The PDK used here is IHP SG13G2 with a modified .lib file: the timing, capacitance and power values were changed, while the .lef, .gds and wire RC files are unchanged. All results below are for the modified .lib, and differ from what the original PDK gives.

File: src/rtl/serial_tx_param.sv
// Serial frame transmitter: start sequence then MSB-first payload, done pulse, optional idle gap.
// Define TRANS_PARITY_EN to append an even-parity bit after the payload.
module serial_tx_param #(
  parameter int                 DATA_W    = 55,
  parameter int                 SEQ_W     = 6,
  parameter logic [SEQ_W-1:0]   START_SEQ = 6'b011111,
  parameter int                 GAP       = 0,
  parameter int                 CNT_W     = 8
) (
  input  logic              clk,
  input  logic              rst,
  input  logic [DATA_W-1:0] tx_data,
  input  logic              start,
  output logic              ready,
  output logic              done,
  output logic              s_data
);

`ifdef TRANS_PARITY_EN
  typedef enum logic [2:0] {ST_IDLE, ST_SEQ, ST_DATA, ST_PAR, ST_DONE, ST_GAP} state_t;
`else
  typedef enum logic [2:0] {ST_IDLE, ST_SEQ, ST_DATA, ST_DONE, ST_GAP} state_t;
`endif

  localparam logic [CNT_W-1:0] SEQ_CNT  = CNT_W'(SEQ_W);
  localparam logic [CNT_W-1:0] DATA_CNT = CNT_W'(DATA_W);
  localparam logic [CNT_W-1:0] GAP_CNT  = CNT_W'(GAP);
  localparam logic [CNT_W-1:0] CNT_ONE  = CNT_W'(1);

  state_t              state_q, state_d;
  logic [CNT_W-1:0]    cnt_q, cnt_d;
  logic [SEQ_W-1:0]    seq_sr_q, seq_sr_d;
  logic [DATA_W-1:0]   data_sr_q, data_sr_d;
  logic                sdat_d;
`ifdef TRANS_PARITY_EN
  logic                par_q, par_d;
`endif

  always_comb begin
    state_d   = state_q;
    cnt_d     = cnt_q;
    seq_sr_d  = seq_sr_q;
    data_sr_d = data_sr_q;
    sdat_d    = 1'b0;
`ifdef TRANS_PARITY_EN
    par_d     = par_q;
`endif
    unique case (state_q)
      ST_IDLE: begin
        // The first sequence bit goes out on the accept edge itself.
        if (start && ready) begin
          state_d   = ST_SEQ;
          cnt_d     = SEQ_CNT;
          seq_sr_d  = START_SEQ << 1;
          data_sr_d = tx_data;
          sdat_d    = START_SEQ[SEQ_W-1];
`ifdef TRANS_PARITY_EN
          par_d     = ^tx_data;
`endif
        end
      end
      ST_SEQ: begin
        if (cnt_q == CNT_ONE) begin
          state_d   = ST_DATA;
          cnt_d     = DATA_CNT;
          sdat_d    = data_sr_q[DATA_W-1];
          data_sr_d = data_sr_q << 1;
        end else begin
          cnt_d    = cnt_q - CNT_ONE;
          sdat_d   = seq_sr_q[SEQ_W-1];
          seq_sr_d = seq_sr_q << 1;
        end
      end
      ST_DATA: begin
        if (cnt_q == CNT_ONE) begin
          cnt_d = '0;
`ifdef TRANS_PARITY_EN
          state_d = ST_PAR;
          sdat_d  = par_q;
`else
          state_d = ST_DONE;
`endif
        end else begin
          cnt_d     = cnt_q - CNT_ONE;
          sdat_d    = data_sr_q[DATA_W-1];
          data_sr_d = data_sr_q << 1;
        end
      end
`ifdef TRANS_PARITY_EN
      ST_PAR: state_d = ST_DONE;
`endif
      ST_DONE: begin
        if (GAP == 0) begin
          state_d = ST_IDLE;
        end else begin
          state_d = ST_GAP;
          cnt_d   = GAP_CNT;
        end
      end
      ST_GAP: begin
        if (cnt_q == CNT_ONE) begin
          state_d = ST_IDLE;
          cnt_d   = '0;
        end else begin
          cnt_d = cnt_q - CNT_ONE;
        end
      end
      default: begin
        state_d = ST_IDLE;
        cnt_d   = '0;
      end
    endcase
  end

  // Control and outputs: registered from next state so they align with s_data.
  always_ff @(posedge clk) begin
    if (rst) begin
      state_q <= ST_IDLE;
      cnt_q   <= '0;
      ready   <= 1'b0;
      done    <= 1'b0;
      s_data  <= 1'b0;
    end else begin
      state_q <= state_d;
      cnt_q   <= cnt_d;
      ready   <= (state_d == ST_IDLE);
      done    <= (state_d == ST_DONE);
      s_data  <= sdat_d;
    end
  end

  // Shift registers are reloaded on every accept, so they carry no reset.
  always_ff @(posedge clk) begin
    seq_sr_q  <= seq_sr_d;
    data_sr_q <= data_sr_d;
`ifdef TRANS_PARITY_EN
    par_q     <= par_d;
`endif
  end

endmodule

File: config.mk
export PLATFORM = ihp-sg13g2
export DESIGN_NAME = serial_tx_param
export DESIGN_NICKNAME = d
export VERILOG_FILES = /design/src/rtl/serial_tx_param.sv
export SDC_FILE = /design/constraint.sdc
export NUM_CORES = 1
export LEC_CHECK = 0
export BUFFER_PORTS_ARGS = -buffer_cell sg13g2_buf_1
export CAP_MARGIN = 40
export CORE_ASPECT_RATIO = 0.5
export CORE_MARGIN = 35
export CORE_UTILIZATION = 55
export CTS_BUF_LIST = sg13g2_buf_16
export CTS_CLUSTER_DIAMETER = 100
export DETAILED_ROUTE_END_ITERATION = 8
export LIB_FILES = /design/modified/sg13g2_stdcell_typ_1p20V_25C.lib
export PLACE_DENSITY_LB_ADDON = 0.1
export RECOVER_POWER = 50
export SLEW_MARGIN = 20
export SYNTH_ARGS = -nofsm -noshare
export SYNTH_HDL_FRONTEND = slang
export SYNTH_SLANG_ARGS = --single-unit
File: constraint.sdc
create_clock -name clk -period 4 [get_ports clk]
set_clock_uncertainty 0.2 [all_clocks]
set_input_delay 0 -clock clk [delete_from_list [all_inputs] [get_ports clk]]
set_output_delay 0 -clock clk [all_outputs]
set_load 0.01 [all_outputs]
File: ihp-sg13g2_excerpts/config.mk
# From ihp-sg13g2/config.mk (excerpt)
# The design's config.mk overrides what is set with ?=.
export DONT_USE_CELLS += \
sg13g2_lgcp_1 \
sg13g2_sighold \
sg13g2_slgcp_1 \
sg13g2_dfrbp_2
export CORE_MARGIN ?= 17.5
export PLACE_DENSITY ?= 0.65
export MIN_ROUTING_LAYER    ?= Metal2
export MAX_ROUTING_LAYER    ?= Metal5
File: ihp-sg13g2_excerpts/tech.lef
# From ihp-sg13g2/lef/sg13g2_tech.lef (excerpt)
LAYER Metal1
  TYPE ROUTING ;
  DIRECTION HORIZONTAL ;
  PITCH 0.42 ;
  WIDTH 0.16 ;
END Metal1
LAYER Metal2
  TYPE ROUTING ;
  DIRECTION VERTICAL ;
  PITCH 0.48 ;
  WIDTH 0.20 ;
END Metal2
LAYER Metal3
  TYPE ROUTING ;
  DIRECTION HORIZONTAL ;
  PITCH 0.42 ;
  WIDTH 0.20 ;
END Metal3
LAYER Metal4
  TYPE ROUTING ;
  DIRECTION VERTICAL ;
  PITCH 0.48 ;
  WIDTH 0.20 ;
END Metal4
LAYER Metal5
  TYPE ROUTING ;
  DIRECTION HORIZONTAL ;
  PITCH 0.42 ;
  WIDTH 0.20 ;
END Metal5
# From ihp-sg13g2/lef/sg13g2_stdcell.lef (excerpt)
SITE CoreSite
  CLASS CORE ;
  SIZE 0.48 BY 3.78 ;
END CoreSite
File: ihp-sg13g2_excerpts/setRC.tcl
# From ihp-sg13g2/setRC.tcl (excerpt)
# kohm/um and pF/um, for estimates until the routed wires are extracted.
set_layer_rc -layer Metal2 -resistance 2.53519E-03 -capacitance 1.69121E-04
set_layer_rc -layer Metal3 -resistance 1.54329E-03 -capacitance 1.82832E-04
set_layer_rc -layer Metal4 -resistance 6.31424E-04 -capacitance 1.66454E-04
set_layer_rc -layer Metal5 -resistance 6.84051E-04 -capacitance 8.57431E-05
set_wire_rc -signal -resistance 2.07259E-03 -capacitance 1.73072E-04
set_wire_rc -clock -resistance 2.48603E-03 -capacitance 1.44812E-04
File: ihp-sg13g2_excerpts/modified/cells.lib
/* modified .lib: these are not the original PDK's values */
/* Excerpt of the modified library that the flow read. Cells: for some kinds of gate, the type with
   the most total area after synthesis of the first run. Some cells of the worst setup path after
   layout of the first run are included. Some of that path's arcs have their delay table, with only
   the index points near the path's slews and loads. Of an arc's conditions, only those that set its
   delay on the path are kept. The other tables are samples, cut to their first index points.
   Everything else is left out. */
/* /design/modified/sg13g2_stdcell_typ_1p20V_25C.lib (modified) */
library (sg13g2_stdcell_typ_1p20V_25C) {
  delay_model : table_lookup;
  capacitive_load_unit (1,pf);
  leakage_power_unit : "1pW";
  time_unit : "1ns";
  voltage_unit : "1V";
  input_threshold_pct_fall : 50;
  input_threshold_pct_rise : 50;
  nom_voltage : 1.2;
  output_threshold_pct_fall : 50;
  output_threshold_pct_rise : 50;
  slew_lower_threshold_pct_fall : 20;
  slew_lower_threshold_pct_rise : 20;
  slew_upper_threshold_pct_fall : 80;
  slew_upper_threshold_pct_rise : 80;
  power_lut_template (POWER_7x7ds1) {
    variable_1 : input_transition_time;
    variable_2 : total_output_net_capacitance;
  }
  lu_table_template (TIMING_DELAY_7x7ds1) {
    variable_1 : input_net_transition;
    variable_2 : total_output_net_capacitance;
  }
  power_lut_template (passive_POWER_7x1ds1) {
    variable_1 : input_transition_time;
  }
  cell (sg13g2_a21oi_1) {
    area : 9.072;
    cell_leakage_power : 200.335;
    pin (Y) {
      direction : "output";
      function : "!((A1*A2)+B1)";
      max_capacitance : 0.3;
      timing () {
        related_pin : "A1";
        timing_sense : negative_unate;
        timing_type : combinational;
        cell_rise (TIMING_DELAY_7x7ds1) {
          index_1 ("0.0186, 0.0966");
          index_2 ("0.001, 0.0234, 0.039");
          values ( \
            "0.0497248, 0.189425, 0.28486", \
            "0.0770067, 0.223832, 0.319716" \
          );
        }
      }
      internal_power () {
        related_pin : "B1";
        rise_power (POWER_7x7ds1) {
          index_1 ("0.0186, 0.0966, 0.174");
          index_2 ("0.001, 0.0234");
          values ( \
            "0.00176382, 0.00211574", \
            "0.00171707, 0.00192001", \
            "0.00183819, 0.0018598" \
          );
        }
      }
    }
    pin (A1) {
      direction : "input";
      capacitance : 0.00355643;
    }
    pin (A2) {
      direction : "input";
      capacitance : 0.0035984;
    }
    pin (B1) {
      direction : "input";
      capacitance : 0.00339638;
    }
  }
  cell (sg13g2_and2_1) {
    area : 9.072;
    cell_leakage_power : 312.375;
    pin (X) {
      direction : "output";
      function : "(A*B)";
      max_capacitance : 0.3;
    }
    pin (A) {
      direction : "input";
      capacitance : 0.0032799;
    }
    pin (B) {
      direction : "input";
      capacitance : 0.00327159;
    }
  }
  cell (sg13g2_and3_1) {
    area : 12.7008;
    pin (X) {
      direction : "output";
      function : "(A*B*C)";
      max_capacitance : 0.3;
      timing () {
        related_pin : "C";
        timing_sense : positive_unate;
        timing_type : combinational;
        cell_rise (TIMING_DELAY_7x7ds1) {
          index_1 ("0.174, 0.3294");
          index_2 ("0.0234, 0.039");
          values ( \
            "0.230248, 0.274508", \
            "0.264937, 0.309197" \
          );
        }
      }
    }
    pin (A) {
      direction : "input";
      capacitance : 0.00327108;
    }
    pin (B) {
      direction : "input";
      capacitance : 0.00324359;
    }
    pin (C) {
      direction : "input";
      capacitance : 0.003254;
    }
  }
  cell (sg13g2_buf_1) {
    area : 7.2576;
    pin (X) {
      direction : "output";
      function : "A";
      max_capacitance : 0.3;
      timing () {
        related_pin : "A";
        timing_sense : positive_unate;
        timing_type : combinational;
        cell_rise (TIMING_DELAY_7x7ds1) {
          index_1 ("0.0186, 0.0966, 0.174");
          index_2 ("0.0234, 0.039");
          values ( \
            "0.103784, 0.143002", \
            "0.134305, 0.173588", \
            "0.153701, 0.192909" \
          );
        }
      }
    }
    pin (A) {
      direction : "input";
      capacitance : 0.00196915;
    }
  }
  cell (sg13g2_buf_8) {
    area : 23.5872;
    cell_leakage_power : 1350.75;
    pin (X) {
      direction : "output";
      function : "A";
      max_capacitance : 2.4;
    }
    pin (A) {
      direction : "input";
      capacitance : 0.00745223;
    }
  }
  cell (sg13g2_dfrbpq_1) {
    area : 48.9888;
    cell_leakage_power : 975.086;
    pin (Q) {
      direction : "output";
      function : "IQ";
      max_capacitance : 0.3;
      timing () {
        related_pin : "CLK";
        timing_sense : non_unate;
        timing_type : rising_edge;
        cell_fall (TIMING_DELAY_7x7ds1) {
          index_1 ("0.0186, 0.0966");
          index_2 ("0.001, 0.0234, 0.039");
          values ( \
            "0.149656, 0.202844, 0.236419", \
            "0.186137, 0.239447, 0.273155" \
          );
        }
      }
    }
    pin (CLK) {
      direction : "input";
      capacitance : 0.0025758;
      internal_power () {
        rise_power (passive_POWER_7x1ds1) {
          index_1 ("0.0186, 0.0966");
          values ( \
            "0.0124829, 0.0120464" \
          );
        }
      }
    }
    pin (D) {
      direction : "input";
      capacitance : 0.00132025;
    }
    pin (RESET_B) {
      direction : "input";
      capacitance : 0.00473059;
    }
    ff (IQ,IQN) {
      clear : "RESET_B'";
      clocked_on : "CLK";
      next_state : "D";
    }
  }
  cell (sg13g2_inv_1) {
    area : 5.4432;
    cell_leakage_power : 88.8345;
    pin (Y) {
      direction : "output";
      function : "!(A)";
      max_capacitance : 0.3;
      timing () {
        related_pin : "A";
        timing_sense : negative_unate;
        timing_type : combinational;
        cell_rise (TIMING_DELAY_7x7ds1) {
          index_1 ("0.0186, 0.0966");
          index_2 ("0.001, 0.0234");
          values ( \
            "0.0191252, 0.0789541", \
            "0.0370451, 0.118462" \
          );
        }
      }
    }
    pin (A) {
      direction : "input";
      capacitance : 0.0031542;
    }
  }
  cell (sg13g2_mux2_1) {
    area : 18.144;
    cell_leakage_power : 337.484;
    pin (X) {
      direction : "output";
      function : "(!S*A0)+(S*A1)";
      max_capacitance : 0.3;
      timing () {
        related_pin : "S";
        timing_sense : positive_unate;
        timing_type : combinational;
        when : "(!A0 * A1)";
        cell_rise (TIMING_DELAY_7x7ds1) {
          index_1 ("0.0186, 0.0966, 0.174");
          index_2 ("0.001, 0.0234, 0.039");
          values ( \
            "0.0768292, 0.142644, 0.184146", \
            "0.107743, 0.17412, 0.215725", \
            "0.129879, 0.197306, 0.238998" \
          );
        }
      }
    }
    pin (A0) {
      direction : "input";
      capacitance : 0.00344788;
    }
    pin (A1) {
      direction : "input";
      capacitance : 0.00357692;
    }
    pin (S) {
      direction : "input";
      capacitance : 0.00626238;
    }
  }
  cell (sg13g2_nand2_1) {
    area : 7.2576;
    cell_leakage_power : 145.43;
    pin (Y) {
      direction : "output";
      function : "!(A*B)";
      max_capacitance : 0.3;
      timing () {
        related_pin : "B";
        timing_sense : negative_unate;
        timing_type : combinational;
        cell_fall (TIMING_DELAY_7x7ds1) {
          index_1 ("0.0186, 0.0966, 0.174, 0.3294");
          index_2 ("0.001, 0.0234");
          values ( \
            "0.0234908, 0.0858773", \
            "0.0399952, 0.11059", \
            "0.0495607, 0.131561", \
            "0.0618632, 0.165883" \
          );
        }
      }
    }
    pin (A) {
      direction : "input";
      capacitance : 0.00360741;
    }
    pin (B) {
      direction : "input";
      capacitance : 0.00372265;
    }
  }
  cell (sg13g2_nor2_1) {
    area : 7.2576;
    cell_leakage_power : 111.117;
    pin (Y) {
      direction : "output";
      function : "!(A+B)";
      max_capacitance : 0.3;
    }
    pin (A) {
      direction : "input";
      capacitance : 0.00307109;
    }
    pin (B) {
      direction : "input";
      capacitance : 0.00294825;
    }
  }
  cell (sg13g2_nor4_1) {
    area : 10.8864;
    pin (Y) {
      direction : "output";
      function : "!(A+B+C+D)";
      max_capacitance : 0.3;
      timing () {
        related_pin : "A";
        timing_sense : negative_unate;
        timing_type : combinational;
        cell_rise (TIMING_DELAY_7x7ds1) {
          index_1 ("0.0186, 0.0966");
          index_2 ("0.001, 0.0234, 0.039");
          values ( \
            "0.113553, 0.37495, 0.554651", \
            "0.138338, 0.4005, 0.580655" \
          );
        }
      }
    }
    pin (A) {
      direction : "input";
      capacitance : 0.00301662;
    }
    pin (B) {
      direction : "input";
      capacitance : 0.00303303;
    }
    pin (C) {
      direction : "input";
      capacitance : 0.00300205;
    }
    pin (D) {
      direction : "input";
      capacitance : 0.00286092;
    }
  }
  cell (sg13g2_o21ai_1) {
    area : 9.072;
    cell_leakage_power : 279.874;
    pin (Y) {
      direction : "output";
      function : "!((A1+A2)*B1)";
      max_capacitance : 0.3;
      timing () {
        related_pin : "B1";
        timing_sense : negative_unate;
        timing_type : combinational;
        when : "(!A1 * A2)";
        cell_rise (TIMING_DELAY_7x7ds1) {
          index_1 ("0.0186, 0.0966");
          index_2 ("0.001, 0.0234");
          values ( \
            "0.0220175, 0.0872449", \
            "0.0419933, 0.123695" \
          );
        }
      }
      internal_power () {
        related_pin : "B1";
        rise_power (POWER_7x7ds1) {
          index_1 ("0.0186, 0.0966");
          index_2 ("0.001, 0.0234");
          values ( \
            "0.00136365, 0.00177718", \
            "0.00124016, 0.00158713" \
          );
        }
      }
    }
    pin (A1) {
      direction : "input";
      capacitance : 0.00424815;
    }
    pin (A2) {
      direction : "input";
      capacitance : 0.00420916;
    }
    pin (B1) {
      direction : "input";
      capacitance : 0.00404413;
    }
  }
  cell (sg13g2_or2_1) {
    area : 9.072;
    cell_leakage_power : 158.555;
    pin (X) {
      direction : "output";
      function : "(A+B)";
      max_capacitance : 0.3;
      timing () {
        related_pin : "A";
        timing_sense : positive_unate;
        timing_type : combinational;
        cell_rise (TIMING_DELAY_7x7ds1) {
          index_1 ("0.0186, 0.0966, 0.174");
          index_2 ("0.001, 0.0234");
          values ( \
            "0.0614397, 0.133352", \
            "0.101948, 0.174431", \
            "0.128072, 0.201502" \
          );
        }
      }
    }
    pin (A) {
      direction : "input";
      capacitance : 0.00249344;
    }
    pin (B) {
      direction : "input";
      capacitance : 0.00232009;
    }
  }
  cell (sg13g2_tiehi) {
    area : 7.2576;
    cell_leakage_power : 95.2284;
    pin (L_HI) {
      direction : "output";
      function : "1";
    }
  }
  cell (sg13g2_xor2_1) {
    area : 14.5152;
    cell_leakage_power : 277.226;
    pin (X) {
      direction : "output";
      function : "(A^B)";
      max_capacitance : 0.3;
      timing () {
        related_pin : "A";
        timing_sense : non_unate;
        timing_type : combinational;
        cell_rise (TIMING_DELAY_7x7ds1) {
          index_1 ("0.0186, 0.0966");
          index_2 ("0.001, 0.0234");
          values ( \
            "0.0422829, 0.13728", \
            "0.0628845, 0.161112" \
          );
        }
      }
    }
    pin (A) {
      direction : "input";
      capacitance : 0.00597508;
    }
    pin (B) {
      direction : "input";
      capacitance : 0.00534103;
    }
  }
}
The following results are with the modified .lib, not the original.
=== Word level (Yosys, flattened, before mapping) ===
Index checks and enable logic that the tools add are counted.

* Output and inout bits: 3
* Bits of input ports: 58
* Bits in registers: 75
* Word-level logic and storage cells: 47

* Equal/unequal tests: 10
* Muxes and demuxes: 19
* Bitwise gates (word level): 1
* Add/subtract/negate cells: 1
* Reduce and logical (&&, ||, !) cells: 9

{| class="wikitable"
|+ Operators by type and width
! operator !! count
|-
| 2-to-1 mux 55 bit || 3
|-
| one-hot mux 55 bit (3 select lines) || 1
|-
| one-hot mux 8 bit (4 select lines) || 1
|-
| 2-to-1 mux 8 bit || 3
|-
| 2-to-1 mux 3 bit || 4
|-
| 2-to-1 mux 6 bit || 2
|-
| one-hot mux 3 bit (4 select lines) || 1
|-
| one-hot mux 6 bit (2 select lines) || 1
|-
| equality test 3 x 2 -> 1 bit (second input constant) || 3
|-
| equality test 8 x 1 -> 1 bit (second input constant) || 1
|-
| inequality test 2 bit (second input constant) || 4
|-
| subtractor 8 x 1 -> 8 bit (second input constant) || 1
|-
| zero test 3 bit || 2
|-
| AND reduction 4 bit || 1
|-
| equality test 3 x 1 -> 1 bit (second input constant) || 1
|-
| equality test 3 bit (second input constant) || 1
|-
| AND reduction 3 bit || 1
|-
| nonzero test 3 bit || 1
|-
| 2-to-1 mux 1 bit || 2
|-
| one-hot mux 1 bit (2 select lines) || 1
|-
| AND reduction 2 bit || 1
|-
| nonzero test 2 bit || 1
|-
| OR reduction 2 bit || 1
|-
| logical AND 1 bit || 1
|-
| inverter 1 bit || 1
|}

=== Depth between registers and ports, before layout ===
Gate-level depths: netlist of the first run.

* Word-level depth: 4
* Mapped depth: 8
* Depth with buffers taken out: 5

=== Least setup slack after synthesis of the first run ===
No wires, ideal clock.

* Kind: reg2reg
* From: register cnt_q[3]
* To: register data_sr_q[24]
* Cell stages (with the launch flop): 7
* Data required time: 3679 ps
* Buffers on the path: 2
* Path slack: 2725 ps
* Arrival time: 955 ps
* Period minus slack after synthesis: 1275 ps
* Library setup time: 121 ps
* Path through: dfrbpq_1 > nor4_2 > and3_2 > mux2_2 > buf_8 > buf_8 > o21ai_1

* Cells in the longest elaborated chain, start to end: 3
* Elaborated cells between the ends (all ways): 4
* Classes of those cells: eq/ne: 3; reduce/logical: 1

{| class="wikitable"
|+ RTL lines
! item !! line !! source
|-
| from (decl) || 31 || <nowiki>logic [CNT_W-1:0] cnt_q, cnt_d;</nowiki>
|-
| from (signal assigned) || 125 || <nowiki>cnt_q <= cnt_d;</nowiki>
|-
| equality test 8 x 1 -> 1 bit * || 63, 75 ||
|-
| inequality test 2 bit (no source line) || - ||
|-
| AND reduction 4 bit (no source line) * || - ||
|-
| to (signal assigned) || 135 || <nowiki>data_sr_q <= data_sr_d;</nowiki>
|-
| to (decl) || 33 || <nowiki>logic [DATA_W-1:0] data_sr_q, data_sr_d;</nowiki>
|}

Every way passes the cells marked *; elsewhere a longest branch is shown, timed or not.
A chain may end at the register's enable or synchronous reset.

=== Worst setup path in the final report of the first run ===
* From: register cnt_q[3]
* To: register data_sr_q[44]

Same word-level chain as after synthesis.

=== Cells and area after synthesis of the first run, for the excerpt's cell types ===
{| class="wikitable"
|+ Instances and area
! cell type !! count !! area of all instances (µm²)
|-
| dfrbpq_1 || 74 || 3625.2
|-
| o21ai_1 || 69 || 626.0
|-
| a21oi_1 || 60 || 544.3
|-
| and2_1 || 55 || 499.0
|-
| nand2_1 || 66 || 479.0
|-
| buf_8 || 12 || 283.0
|-
| nor2_1 || 14 || 101.6
|-
| mux2_1 || 5 || 90.7
|-
| buf_1 || 12 || 87.1
|-
| or2_1 || 5 || 45.4
|-
| xor2_1 || 3 || 43.5
|-
| inv_1 || 5 || 27.2
|-
| and3_1 || 1 || 12.7
|-
| tiehi || 1 || 7.3
|-
| types not in the excerpt (16) || 31 || 353.7
|-
| total || 413 || 6825.6
|}

=== Worst setup path after layout of the first run, arc by arc ===
With extracted wires. A load is pins plus wire; the timer also models wire resistance, so a delay can differ from the table's value at that load.

* Kind: reg2reg
* Clock arrival at the launching flip-flop: 0.1749 ns

{| class="wikitable"
|+ Arc by arc
! cell type !! pins !! edge in and out !! wire delay to the input (ns) !! input transition (ns) !! fanout !! load (pF) !! arc delay (ns)
|-
| dfrbpq_1 || CLK to Q || rise to fall || 0.0000 || 0.0192 || 4 || 0.0197 || 0.1942
|-
| nor4_1 || A to Y || fall to rise || 0.0000 || 0.0661 || 2 || 0.0146 || 0.2879
|-
| and3_1 || C to X || rise to rise || 0.0003 || 0.2879 || 5 || 0.0258 || 0.2623
|-
| mux2_1 || S to X || rise to rise || 0.0004 || 0.1183 || 5 || 0.0205 || 0.1718
|-
| buf_1 || A to X || rise to rise || 0.0003 || 0.0920 || 7 || 0.0293 || 0.1472
|-
| buf_1 || A to X || rise to rise || 0.0002 || 0.1130 || 6 || 0.0311 || 0.1574
|-
| buf_1 || A to X || rise to rise || 0.0007 || 0.1194 || 8 || 0.0367 || 0.1731
|-
| buf_1 || A to X || rise to rise || 0.0008 || 0.1398 || 7 || 0.0328 || 0.1687
|-
| buf_1 || A to X || rise to rise || 0.0002 || 0.1258 || 8 || 0.0371 || 0.1759
|-
| nand2_1 || B to Y || rise to fall || 0.0002 || 0.1409 || 1 || 0.0048 || 0.0586
|-
| o21ai_1 || B1 to Y || fall to rise || 0.0000 || 0.0347 || 1 || 0.0029 || 0.0321
|}

* Arrival time: 2.0074 ns
* Data required time: 3.8548 ns
* Path slack: 1.8474 ns

The following results are with the modified .lib, not the original.
==> results of run 1 <==
==> registers in the layout, indices dropped and copies added, names as in the netlist <==
register,flops
cnt_q,8
data_sr_q,55
done,1
ready,1
s_data,1
seq_sr_q,5
state_q,3
==> metrics by stage <==
step / setup slack [ns] / hold slack [ns] / power [mW] / utilization [%] / area (µm²)
2_1_floorplan: 2.72 / -0.112 / 1.96 / - / 7360
3_3_place_gp: 2.11 / -0.0502 / 2.02 / 64.4 / 7660
3_5_place_dp: 2.02 / -0.0417 / 2.04 / 64.4 / 7660
4_1_cts: 2.01 / 0.0598 / 3.09 / 78.9 / 9400
5_1_grt: 1.72 / 0.0714 / 3.19 / 78.8 / 9380
6_report: 1.85 / 0.0578 / 3.08 / 78.8 / 9380
==> where the power goes <==
group | switching, mW | internal, mW | total (mW)
clock network | 0.226 | 0.778 | 1.00
logic | 0.227 | 0.174 | 0.402
registers | 0.114 | 1.57 | 1.68
==> repair_timing <==
action | in CTS | in global routing
hold buffers | 57 | 0
setup buffers | 0 | 0
hold endpoints to repair | 63 | 0
==> worst max-delay path, stage by stage, from the launching register on <==
cell and delay, ns:
dfrbpq_1 0.19, nor4_1 0.29, and3_1 0.26, mux2_1 0.17, buf_1 0.15, buf_1 0.16, buf_1 0.17, buf_1 0.17
buf_1 0.18, nand2_1 0.06, o21ai_1 0.03
==> cell usage after synthesis, drive strengths merged <==
master	instances	area share, %
and2	55	7.3
o21ai	69	9.2
a21o	2	0.37
tiehi	1	0.11
mux2	6	1.6
nand2b	5	0.66
a221oi	1	0.21
and3	2	0.37
a21oi	60	8.0
nor4	1	0.32
buf	27	5.8
nand3b	1	0.19
nor3	3	0.51
nor2b	3	0.40
nor2	15	1.6
inv	5	0.40
xor2	3	0.64
xnor2	1	0.21
or2	5	0.66
dfrbpq	74	53
or3	2	0.37
a22oi	4	0.64
nand2	66	7.0
nand3	2	0.27
==> layer usage <==
layer | global-route usage, % | vias to the layer above | part of all wire (%)
Metal1 | - | 1816 | -
Metal4 | 0.116 | 0 | 3.5
Metal3 | 7.85 | 66 | 38
Metal2 | 15.2 | 1468 | 58
Metal5 | 0 | - | 0
==> layout make-up <==
class	count	area (µm²)	share of cell area [%]
Clock buffer	17	771	8.22
Clock inverter	6	32.7	0.348
Inverter	5	27.2	0.290
Multi-Input combinational cell	306	2750	29.3
Sequential cell	74	3630	38.6
Tie cell	74	537	5.73
Timing Repair Buffer	154	1630	17.4
==> cells by family (layout without fill, tap and decap cells) <==
logic type / after synthesis / count (layout) / share of synthesized area, %
muxes: 6 / 6 / 1.62
AOI/OAI and AO/OA: 136 / 136 / 18.4
and+or+nand+nor: 160 / 160 / 19.7
buffers and inverters: 32 / 182 / 6.22
xor gates and xnor gates: 4 / 4 / 0.851
other: 1 / 74 / 0.106
DFF: 74 / 74 / 53.1
==> final timing paths <==
kind	start	endpoint	slack, ns	cells after the start
worst max-delay path	cnt_q[3]	data_sr_q[44]	1.85	10
worst min-delay path	data_sr_q[35]	data_sr_q[35]	0.06	2
worst max register to register	cnt_q[3]	data_sr_q[44]	1.85	10
worst min register to register	data_sr_q[35]	data_sr_q[35]	0.06	2
==> flow_metrics.tcl, run 1 <==
set metrics [dict create \
    hp-class "reg -> reg" \
    wl_per_cell_um 21.6 \
    required_ns 3.85 \
    cts_tree "done" \
    clk_pin_slew_ns 0.02 \
    startpoint_type "register" \
    syn_inst 413 \
    max_cap_violations 0 \
    gr-total-overflow 0 \
    ios 61 \
    num_rows 20 \
    die_x_um 228 \
    vias 3350 \
    hpwl_mm 10.0 \
    grt_max_degree 17 \
    clock-sinks 74 \
    endpoint_kind "register" \
    start_util_pct 57.3 \
    wl_metal4_um 481 \
    rsz0062_at_grt "no" \
    leakage_nw 418 \
    drive_gt1_share_pct 2.83 \
    final_antenna_net_count 0 \
    n_tap_cell 0 \
    grt_usage_pct 5.59 \
    drtIter0Drc 180 \
    drt-metal2-wl_mm 8.01 \
    via_per_inst 5.27 \
    cp_max_fo 8 \
    wirelength_mm 13.7 \
    grt_pass1_vias 3466 \
    maxSlewViolCount 0 \
    relSlewSlack_pct 88.2 \
    fill_cells 501 \
    drcViolationCount 0 \
    synthesis.area_mm2 0.00683 \
    final.setup.tns_ns 0 \
    h-tree-depth 4 \
    grt_pass1_wl_mm 21.8 \
    cts_root_buffer "buf_16" \
    final_cell_mix "buf_1 (97), dfrbpq_1 (74), tiehi (74)" \
    post_cts_resized 0 \
    metal3_wirelength_mm 5.25 \
    synth_seq_cells 74 \
    fin_crit_ns 2.15 \
    antenna_found_initial 0 \
    yosys_warnings 1 \
    max_clock_freq_mhz 465 \
    routabilityCongestion 0.502 \
    tightestPinTransition_ns 0.296 \
    cts-buffers-inserted 17 \
    dr.pass1.iters 4 \
    drv_fanout 1 \
    status "finished with violations" \
    crit_arrival_ns 2.01 \
    final_cell_count_no_fill 636 \
    hold_viol_final 0 \
    post-route-period-util_pct 53.8 \
    power_density_mw_per_mm2 329 \
    port_buffers 60 \
    critPathKind "reg -> reg" \
    violations "max-fanout violations" \
    clk_path_buf_depth 2 \
    die_h_um 149 \
    dp.cells 556 \
    coreArea_mm2 0.0119 \
    yosysUniqueCellTypes 30 \
    ir_drop_v 0.0262 \
    setup_violations 0 \
    insertion_delay_ns 0.18 \
    fp.dieArea_mm2 0.0339 \
    diodes 0 \
    final_common_cell "buf_1" \
    num-nets-final 690 \
    area_growth_pct 37.4 \
    avgSynthCellArea_um2 16.5 \
    synth-seq-area-share_pct 53.1 \
]
No activity file was read; power rests on OpenSTA's default activity.
==> run 2, diff against run 1 <==
- CORE_UTILIZATION: 55 -> 51
- clock period: 4 -> 1.85 ns (I/O delays scaled with it)
The following results are with the modified .lib, not the original.
==> flow_metrics.tcl, run 2 (same netlist as run 1, synthesis figures left out) <==
set metrics [dict create \
    wl_per_cell_um 21.2 \
    n_tap_cell 0 \
    fin_crit_ns 1.71 \
    clk_pin_slew_ns 0.02 \
    cts-buffers-inserted 17 \
    leakage_nw 464 \
    top_regs "data_sr_q (55), cnt_q (8), seq_sr_q (5)" \
    grt_pass1_wl_mm 21.3 \
    final_util_pct 76.7 \
    setup_slack_ns 0.143 \
    final_cell_count_no_fill 645 \
    insertion_delay_ns 0.18 \
    num_rows 20 \
    cts_tree "done" \
    cts_root_buffer "buf_16" \
    startpoint_type "register" \
    rsz0062_at_grt "no" \
    coreArea_mm2 0.0123 \
    wirelength_mm 13.7 \
    dr.pass1.iters 4 \
    maxSlewViolCount 0 \
    num-nets-final 699 \
    final_antenna_net_count 0 \
    fp.dieArea_mm2 0.0355 \
    diodes 0 \
    max_clock_freq_mhz 586 \
    h-tree-depth 4 \
    regMostFlops "data_sr_q" \
    p_total_mw 6.69 \
    fin_area_mm2 0.00946 \
    area_growth_pct 38.6 \
    gr-total-overflow 0 \
    drv_fanout 1 \
    status "finished with violations" \
    drcViolationCount 0 \
    final_common_cell "buf_1" \
    required_ns 1.71 \
    hp-class "reg -> reg" \
    clk_path_buf_depth 2 \
    min_from "data_sr_q[16]" \
    power_density_mw_per_mm2 707 \
    hold_viol_final 0 \
    drtIter0Drc 169 \
    final.setup.tns_ns 0 \
    setup_violations 0 \
    post-route-period-util_pct 92.2 \
    critPathKind "reg -> reg" \
    ios 61 \
    timing.critical_path.from "state_q[2]" \
    routabilityCongestion 0.484 \
    hpwl_mm 9.95 \
    tightestPinTransition_ns 0.339 \
    final_cell_mix "buf_1 (102), dfrbpq_1 (74), tiehi (74)" \
    dp_slack_ns 0.331 \
    relSlewSlack_pct 86.5 \
    start_util_pct 55.3 \
    via_per_inst 5.16 \
    cp_max_fo 8 \
    max_cap_violations 0 \
    violations "max-fanout violations" \
    ir_drop_v 0.00907 \
    port_buffers 60 \
    die_h_um 152 \
    die_x_um 234 \
    dp.cells 564 \
    place_area_mm2 0.00773 \
    endpoint_kind "register" \
    grt_pass1_vias 3406 \
    vias 3326 \
    grt_max_degree 17 \
    hold-worst-slack_ns 0.0580 \
    crit_arrival_ns 1.57 \
    rr_startpoint "state_q[2]" \
    grt_usage_pct 5.16 \
    antenna_found_initial 0 \
    largest_reg_flops 55 \
    drive_gt1_share_pct 3.26 \
    clock-sinks 74 \
]
==> run 2: final cells by class <==
class                   count  area, µm²
clock buffers              17        771
clock inverters             6       32.7
fillers                   518       2870
inverters                   5       27.2
multi-input cells         306       2760
flip-flops and latches     74       3630
tie cells                  74        537
repair buffers            163       1710
==> run 2: power breakdown <==
group | total, mW | internal [mW] | switching [mW]
clock | 2.18 | 1.68 | 0.496
combinational | 0.883 | 0.395 | 0.488
sequential | 3.63 | 3.38 | 0.242
total | 6.69 | 5.46 | 1.23
==> run 2: what timing repair did <==
item                                   in CTS  in global routing
gates resized for setup                     0                  0
hold buffers                               58                  0
endpoints found under the hold margin      67                  0
setup buffers                               0                  0
==> run 2: critical path, stage by stage, from the launching register on <==
cell,delay [ns]
dfrbpq_1,0.24
buf_2,0.13
nor2_1,0.09
nand2_1,0.14
nor2_1,0.25
nor2_1,0.12
o21ai_1,0.09
dlygate4sd3_1,0.34
==> run 2: path summary, 6_finish.rpt <==
check,endpoint,slack [ns],cells past startpoint
worst max-delay path,cnt_q[2],0.14,7
worst min-delay path,data_sr_q[16],0.06,2
worst max register to register,cnt_q[2],0.14,7
worst min register to register,data_sr_q[16],0.06,2
==> run 2: layer usage <==
| metal | routed length, µm | GRT usage [%] | vias up |
|---|---|---|---|
| Metal3 | 5600 | 7.85 | 70 |
| Metal1 | - | - | 1837 |
| Metal5 | 0 | 0 | - |
| Metal2 | 7790 | 13.3 | 1419 |
| Metal4 | 289 | 0 | 0 |
==> run 3, diff against run 2 <==
- ABC_AREA: default -> 1
- CORE_UTILIZATION: 51 -> 52
The following results are with the modified .lib, not the original.
==> flow_metrics.tcl, run 3 <==
set metrics [dict create \
    status "finished with violations" \
    violations "max-fanout violations" \
    startpoint_type "register" \
    cts_tree "done" \
    multiInputGateArea_mm2 0.00300 \
    worstPathCellList "inv_1 -> nand2b_1 -> nor2_1 -> nand2_1 -> nand2_1 -> nand3_1 -> buf_1 -> buf_1 -> buf_1 -> nand2b_1 -> nand2_1" \
    wl_per_cell_um 17.5 \
    yosysUniqueCellTypes 21 \
    crit_arrival_ns 1.41 \
    cp.buffers_inverters 4 \
    final_cell_mix "nand2_1 (208), buf_1 (102), inv_1 (88)" \
    routabilityCongestion 0.490 \
    start_util_pct 55.8 \
    synth-seq-area-share_pct 48.0 \
    hold_depth 2 \
    crit_family "simple AND/OR/NAND/NOR gates" \
    rr_startpoint "cnt_q[4]" \
    drcViolationCount 0 \
    tightestPinTransition_ns 0.311 \
    hp-class "reg -> reg" \
    n_tap_cell 0 \
    fin_crit_ns 1.54 \
    holdBufCountCts 57 \
    cpPeakStageDelay_ns 0.18 \
    max_cap_violations 0 \
    synthesis.area_mm2 0.00755 \
    hold_viol_final 0 \
    num_rows 21 \
    final_antenna_net_count 0 \
    maxSlewViolCount 0 \
    grt_max_degree 17 \
    syn_inst 557 \
    grt_pass1_wl_mm 21.8 \
    power_density_mw_per_mm2 652 \
    insertion_delay_ns 0.18 \
    register_area_mm2 0.00363 \
    gr-total-overflow 0 \
    ios 61 \
    h-tree-depth 4 \
    rsz0062_at_grt "no" \
    fp.dieArea_mm2 0.0373 \
    ir_drop_v 0.0157 \
    clock-sinks 74 \
    max_clock_freq_mhz 649 \
    post_cts_resized 0 \
    drtIter0Drc 214 \
    vias 3632 \
    path_depth 11 \
    ys.flop_type "dfrbpq_1" \
    timing.critical_path.from "cnt_q[4]" \
    post-route-period-util_pct 83.3 \
    grt_usage_pct 4.99 \
    leakage_nw 508 \
    endpoint_kind "register" \
    port_buffers 60 \
    wirelength_mm 13.7 \
    dr.pass1.iters 4 \
    setup_violations 0 \
    antenna_found_initial 0 \
    synth.area.top_cells "dfrbpq_1 (48%), nand2_1 (20%), o21ai_1 (7.8%), nand2b_1 (7.3%), inv_1 (5.8%)" \
    postCtsSetupBuffers 0 \
    critPathKind "reg -> reg" \
    clk_pin_slew_ns 0.02 \
    top_regs "data_sr_q (55), cnt_q (8), seq_sr_q (5)" \
    relSlewSlack_pct 87.6 \
    drv_fanout 1 \
    r2r_cells 11 \
    via_per_inst 4.64 \
    cp_max_fo 7 \
    drive_gt1_share_pct 3.07 \
    rrSetupSlack_ns 0.31 \
    synth_top_cell_by_area "dfrbpq_1" \
    final_util_pct 74.6 \
    yosysMostFrequentCell "nand2_1" \
    crit_slowest_cell "dfrbpq_1" \
    hpwl_mm 10.0 \
    diodes 0 \
    yosysTopAreaCellShare_pct 48.0 \
    cts_root_buffer "buf_16" \
    yosys_warnings 1 \
    num-nets-final 837 \
    worstReg2RegEnd "data_sr_q[10]" \
    drt-metal2-wl_mm 8.21 \
    largest_reg_flops 55 \
    avgSynthCellArea_um2 13.6 \
    final_common_cell "nand2_1" \
    hold-worst-slack_ns 0.0559 \
    synth_commonest_cells "nand2_1 (205), inv_1 (81), dfrbpq_1 (74)" \
    die_x_um 240 \
    synth_seq_cells 74 \
    cts-buffers-inserted 17 \
    regMostFlops "data_sr_q" \
    die_h_um 155 \
    clk_path_buf_depth 2 \
    final.setup.tns_ns 0 \
    coreArea_mm2 0.0135 \
    fill_cells 613 \
    endpoint "data_sr_q[10]" \
    grt_pass1_vias 3684 \
    required_ns 1.72 \
    wl_metal4_um 315 \
    metal3_wirelength_mm 5.21 \
    area_growth_pct 33.7 \
]
## run 3: cell types whose count changed after synthesis, moves of 5 or more
cell      change
a21oi_1      -59
and2_1       -55
buf_4         +5
inv_1        +76
mux2_1        -5
nand2_1     +139
nand2b_1     +56
nand3_1       +7
or2_1         -5
## run 3: power by group
part           switching [mW]  internal, mW  total, mW
registers               0.182          3.21       3.39
clock network           0.502          1.68       2.18
logic                   0.535         0.471       1.01
total                    1.22          5.36       6.58
## run 3: worst min path at each step
| stage | from | endpoint | slack [ns] |
|---|---|---|---|
| 2_1_floorplan | tx_data[0] | data_sr_q[0] | -0.08 |
| 3_3_place_gp | tx_data[0] | data_sr_q[0] | -0.008 |
| 3_5_place_dp | tx_data[0] | data_sr_q[0] | -0.006 |
| 4_1_cts | data_sr_q[27] | data_sr_q[27] | 0.06 |
| 5_1_grt | data_sr_q[20] | data_sr_q[20] | 0.06 |
| 6_report | data_sr_q[53] | data_sr_q[53] | 0.06 |
## run 3: worst register-to-register path: stages, from the launching register on
cell and delay [ns]:
dfrbpq_1 0.18, inv_1 0.05, nand2b_1 0.05, nor2_1 0.14
nand2_1 0.10, nand2_1 0.06, nand3_1 0.18, buf_1 0.15
buf_1 0.12, buf_1 0.12, nand2b_1 0.07, nand2_1 0.02
## run 3: cell type report
cell class | count | area share [%]
Inverter | 84 | 4.57
Tie cell | 74 | 5.32
Clock inverter | 6 | 0.324
Clock buffer | 17 | 7.64
Multi-Input combinational cell | 369 | 29.7
Timing Repair Buffer | 159 | 16.6
Sequential cell | 74 | 35.9
## run 3: metrics by stage
stage	area [µm²]	total power [mW]	worst slack, ns	instances
final	10100	6.58	0.309	783
after global routing	10100	6.82	0.139	783
after CTS	10100	6.61	0.414	783
after detailed placement	8380	4.31	0.432	703
after global placement	8380	4.29	0.467	703
after floorplan	8080	4.18	0.778	630
## run 3: per-layer routing
layer | vias up | GRT usage (%) | share of wire [%]
Metal5 | - | 0 | 0
Metal4 | 0 | 0 | 2.3
Metal3 | 50 | 7.37 | 38
Metal2 | 1484 | 13.3 | 60
Metal1 | 2098 | - | -
## run 3: logic make-up (layout without fill, tap and decap cells)
family | Yosys count | in the layout | share of synthesized area [%]
other cells | 1 | 74 | 0.0961
simple gates | 298 | 298 | 31.0
xor+xnor | 5 | 5 | 0.961
buf+inv | 113 | 266 | 12.0
flops | 74 | 74 | 48.0
compound gates | 66 | 66 | 7.93
